$ cat config.mk
export PLATFORM = ihp-sg13g2
export DESIGN_NAME = sigmoid_arbiter
export DESIGN_NICKNAME = d
export VERILOG_FILES = /design/src/rtl/sigmoid_arbiter.sv
export SDC_FILE = /design/constraint.sdc
export NUM_CORES = 1
export LEC_CHECK = 0
export ABC_AREA = 1
export ABC_CLOCK_PERIOD_IN_PS = 2120
export BUFFER_PORTS_ARGS = -buffer_cell sg13g2_buf_2
export CAP_MARGIN = 20
export CORE_ASPECT_RATIO = 1.1
export CORE_MARGIN = 30
export CORE_UTILIZATION = 25
export CTS_CLUSTER_SIZE = 5
export DETAILED_ROUTE_END_ITERATION = 10
export MAX_ROUTING_LAYER = Metal4
export PLACE_DENSITY = 0.42
export SLEW_MARGIN = 5
export SYNTH_ARGS = -nofsm -noshare
export SYNTH_HDL_FRONTEND = slang
export SYNTH_SLANG_ARGS = --single-unit
$ cat constraint.sdc
create_clock -name clk -period 2.12 [get_ports clk]
set_input_delay 0.212 -clock clk [delete_from_list [all_inputs] [get_ports clk]]
set_output_delay 0.212 -clock clk [all_outputs]
set_load 0.05 [all_outputs]
$ cat src/rtl/sigmoid_arbiter.sv
// sigmoid_arbiter: shares one combinational sigmoid LUT among N_REQ requesters.
// Round-robin grant by default; define SIGMOID_ARB_FIXED_PRI_EN for fixed
// priority (lowest index wins, no rotating pointer).
// Pipeline: grant/handshake -> lut_z register -> rsp_h register (2-cycle latency).
module sigmoid_arbiter #(
  parameter int unsigned N_REQ = 4,
  parameter int unsigned ID_W  = 2
) (
  input  logic               clk,
  input  logic               rst_n,
  input  logic               en,
  input  logic [N_REQ-1:0]   req_valid,
  input  logic [8*N_REQ-1:0] req_z,
  output logic [N_REQ-1:0]   req_ready,
  output logic [7:0]         lut_z,
  input  logic [7:0]         lut_h,
  output logic [N_REQ-1:0]   rsp_valid,
  output logic [7:0]         rsp_h,
  output logic [ID_W-1:0]    rsp_id,
  output logic               busy
);

  localparam int unsigned Z_W = 8;

  logic [N_REQ-1:0] grant;
  logic [ID_W-1:0]  gidx;
  logic             hs;
  logic [Z_W-1:0]   sel_z;
  logic             v1;
  logic [ID_W-1:0]  id1;
  logic [N_REQ-1:0] rsp_valid_d;

`ifdef SIGMOID_ARB_FIXED_PRI_EN
  // Fixed priority: lowest-indexed valid requester wins
  always_comb begin
    grant = '0;
    gidx  = '0;
    hs    = 1'b0;
    if (rst_n && en) begin
      for (int unsigned k = 0; k < N_REQ; k++) begin
        if (!hs && req_valid[k]) begin
          hs       = 1'b1;
          grant[k] = 1'b1;
          gidx     = ID_W'(k);
        end
      end
    end
  end
`else
  logic [ID_W-1:0] ptr;
  int unsigned     idx;

  // Round-robin: first valid requester at or above ptr, wrapping to 0
  always_comb begin
    grant = '0;
    gidx  = '0;
    hs    = 1'b0;
    idx   = 0;
    if (rst_n && en) begin
      for (int unsigned k = 0; k < N_REQ; k++) begin
        idx = 32'(ptr) + k;
        if (idx >= N_REQ) idx = idx - N_REQ;
        if (!hs && req_valid[ID_W'(idx)]) begin
          hs                   = 1'b1;
          grant[ID_W'(idx)]    = 1'b1;
          gidx                 = ID_W'(idx);
        end
      end
    end
  end

  // Pointer advances past the granted requester
  always_ff @(posedge clk or negedge rst_n) begin
    if (!rst_n) begin
      ptr <= '0;
    end else if (hs) begin
      ptr <= (gidx == ID_W'(N_REQ - 1)) ? '0 : gidx + ID_W'(1);
    end
  end
`endif

  // Select the granted requester's z
  always_comb begin
    sel_z = '0;
    for (int unsigned i = 0; i < N_REQ; i++) begin
      if (grant[i]) sel_z = req_z[Z_W*i +: Z_W];
    end
  end

  // One-hot response strobe for the stage-1 owner
  always_comb begin
    rsp_valid_d = '0;
    for (int unsigned i = 0; i < N_REQ; i++) begin
      rsp_valid_d[i] = v1 && (id1 == ID_W'(i));
    end
  end

  // Stage 1 (LUT input) and stage 2 (response) registers
  always_ff @(posedge clk or negedge rst_n) begin
    if (!rst_n) begin
      v1        <= 1'b0;
      id1       <= '0;
      lut_z     <= '0;
      rsp_valid <= '0;
      rsp_h     <= '0;
      rsp_id    <= '0;
    end else begin
      v1        <= hs;
      rsp_valid <= rsp_valid_d;
      if (hs) begin
        lut_z <= sel_z;
        id1   <= gidx;
      end
      if (v1) begin
        rsp_h  <= lut_h;
        rsp_id <= id1;
      end
    end
  end

  assign req_ready = grant;
  assign busy      = v1 | (|rsp_valid);

endmodule
==> metrics.txt <==
status finished clean; number of synthesized register bits 27; WL Metal3 3.921 mm; tap cell count 0; Ant. Diodes 0; Die Width 163.3 microns; most common library cell in the layout ignoring fill and taps buf_2; sequential fraction of the synthesis area 0.4511; Period Utilization, post-route 0.8768; Final min period 1859 ps; Crit path arrival time 1650 ps; hold_sp lut_h[0]; Inserted Clock Buffers 5; Startpoint Class flip-flop; area of the core 11260 sq um; post-CTS sizing 0; unrepaired setup endpoints after global routing no; Yosys warnings 1; Crit Reg-Reg Endpoint lut_z[0]; f_max 0.5380 GHz; hold path depth 2; Detailed Route Iter0 Violations 52; clk buf depth 2; H-tree levels 2; Pwr per Cell Area 612.3 nW/um^2; Final ANT Viol Nets 0; Site Rows 29; Tightest Pin Transition 216.0 ps; Post-CTS Setup Bufs 0; area grow syn2layout 27.48%; residual DRC count 0; Slew headroom 0.9138; CP top delay family simple AND/OR/NAND/NOR gates; WP data required 1910 ps; Critical R2R Launch ptr[0]; Reg2Reg Depth 14; Post-DP Area 3660 sq um; leak pwr 0.4813 uW; TritonRoute pass-1 iters 4; critical path class flip-flop to output pin; Metal2 WL 4.118 mm; Clock Pin Slew Worst Setup and Hold Paths 50 ps; Root Driver buf_4; Setup violations, final 0; Mapped Area 2932 sq um; max-fanout violation count 0; grt ovf 0; Post-CTS Hold Buffers 0; most frequent CP cell nand2_1; Mapped Avg Cell Area 13.57 sq um; commonest cells after routing, fill and taps aside buf_2 (74), nand2_1 (56), inv_1 (33); worst min-delay path endpoint rsp_h[0]; # clock sinks 27; Worst Setup SP ptr[0]; total power 2289 uW; total number of vias 1593; Hold Crit Class input pin to flip-flop; synth unique cells 20; die height 173.6 microns; worst-path fanout max 8; Max Slew Vio Count 0; DR WL/cell 26.51 microns; nets@finish 354; worst skew pair latency 200 ps; fraction of layout cells with a size suffix above 1 0.3105; TNS Setup 0 ps; Design Area, Final 3738 sq um; crit-path cells inv_2 -> buf_1 -> nand2_1 -> nand2_1 -> nand2_1 -> nand2_1 -> nor3_2 -> nor3_2 -> buf_1 -> nor2_1 -> buf_2; final wirelength 8.113 mm; Vias/cell 5.206; VDD IR max 3741 uV; DPL Wire Length 6.952 mm; CTS tree built; GRT Total Usage 0.05499; initial antenna violation count 0; largest net degree at the start of global routing 9; Die ar. 28340 sq um; worst path bufs/invs 4; PortBufs 73; Initial Utilization 0.2604; syn nets 263; Post-Route Skew 4.636 ps; Worst setup EP type output pin; Max Cap Viol 0; R2R setup slack 510 ps; gp weighted congestion 0.6764; IO Pins 74; Metal4 Routed Length 73 microns; first-pass GRT wire length 12.36 mm; Post-Syn Instances 216; slowest cell delay on critical path 300 ps; vias in the first global route 1795; final hold violation count 0; CP max stage cell dfrbpq_1
per-stage QoR:
stage | hold slack (ps) | std cells | utilization | setup WS, ps
floorplan | 257.7 | 216 | - | 608.0
detailed placement | 283.5 | 300 | 0.3250 | 484.8
global route | 197.0 | 306 | 0.3319 | 60.03
finish | 204.9 | 306 | 0.3319 | 261.3
CTS | 199.0 | 306 | 0.3319 | 256.8
global placement | 281.2 | 300 | 0.3250 | 502.8
cell type report:
type	count	area (sq um)
Clock buffer	5	72.58
Clock inverter	1	5.443
Fill cell	782	7523
Inverter	35	196.0
Multi-Input combinational cell	151	1375
Sequential cell	27	1323
Timing Repair Buffer	87	765.7
cells by family after synthesis:
| kind of cell | after synthesis | share of synthesized area |
|---|---|---|
| buffers and inverters | 38 | 0.07983 |
| AND/OR/NAND/NOR | 133 | 0.3818 |
| XOR/XNOR | 1 | 0.004951 |
| multiplexers | 8 | 0.04951 |
| flip-flops | 27 | 0.4511 |
| AO/OA/AOI/OAI | 9 | 0.03277 |
registers in the layout, indices dropped and copies added, names as in the netlist:
register   cells
ptr            2
v1             1
rsp_id         2
rsp_h          8
rsp_valid      4
lut_z          8
id1            2
synth_stat cells:
cell type	count	area share
mux2_1	8	0.050
xnor2_1	1	0.0050
nand3b_1	1	0.0043
inv_2	3	0.0074
nand4_1	8	0.030
nand3_1	14	0.043
a21oi_2	2	0.0099
dfrbpq_1	27	0.45
buf_8	1	0.0080
nor2b_1	1	0.0031
nand2_2	6	0.022
nor2_1	22	0.054
nor3_1	20	0.062
nor3_2	3	0.017
o21ai_1	5	0.015
nor2_2	2	0.0074
a22oi_1	2	0.0074
buf_1	2	0.0050
inv_1	32	0.059
nand2_1	56	0.14
report_power, final:
| group | internal, uW | total (uW) | switching (uW) |
|---|---|---|---|
| combinational | 340 | 1090 | 746 |
| clock | 88.7 | 194 | 105 |
| sequential | 928 | 1010 | 80.4 |
| total | 1360 | 2290 | 932 |
how the worst max path moves through the flow:
stage / to / slack (ps) / cells after the start
finish: req_ready[3] / 260 / 11
global route: req_ready[2] / 60 / 14
CTS: req_ready[3] / 260 / 11
detailed placement: req_ready[3] / 480 / 11
global placement: lut_z[0] / 500 / 14
floorplan: ptr[1] / 610 / 12
routing by layer:
| metal | vias up | share of wire | track usage |
|---|---|---|---|
| Metal5 | - | 0 | - |
| Metal4 | 0 | 0.0090 | 0 |
| Metal2 | 679 | 0.51 | 0.09483 |
| Metal3 | 23 | 0.48 | 0.06709 |
| Metal1 | 891 | - | - |
Power figures use the tool's default switching activity.
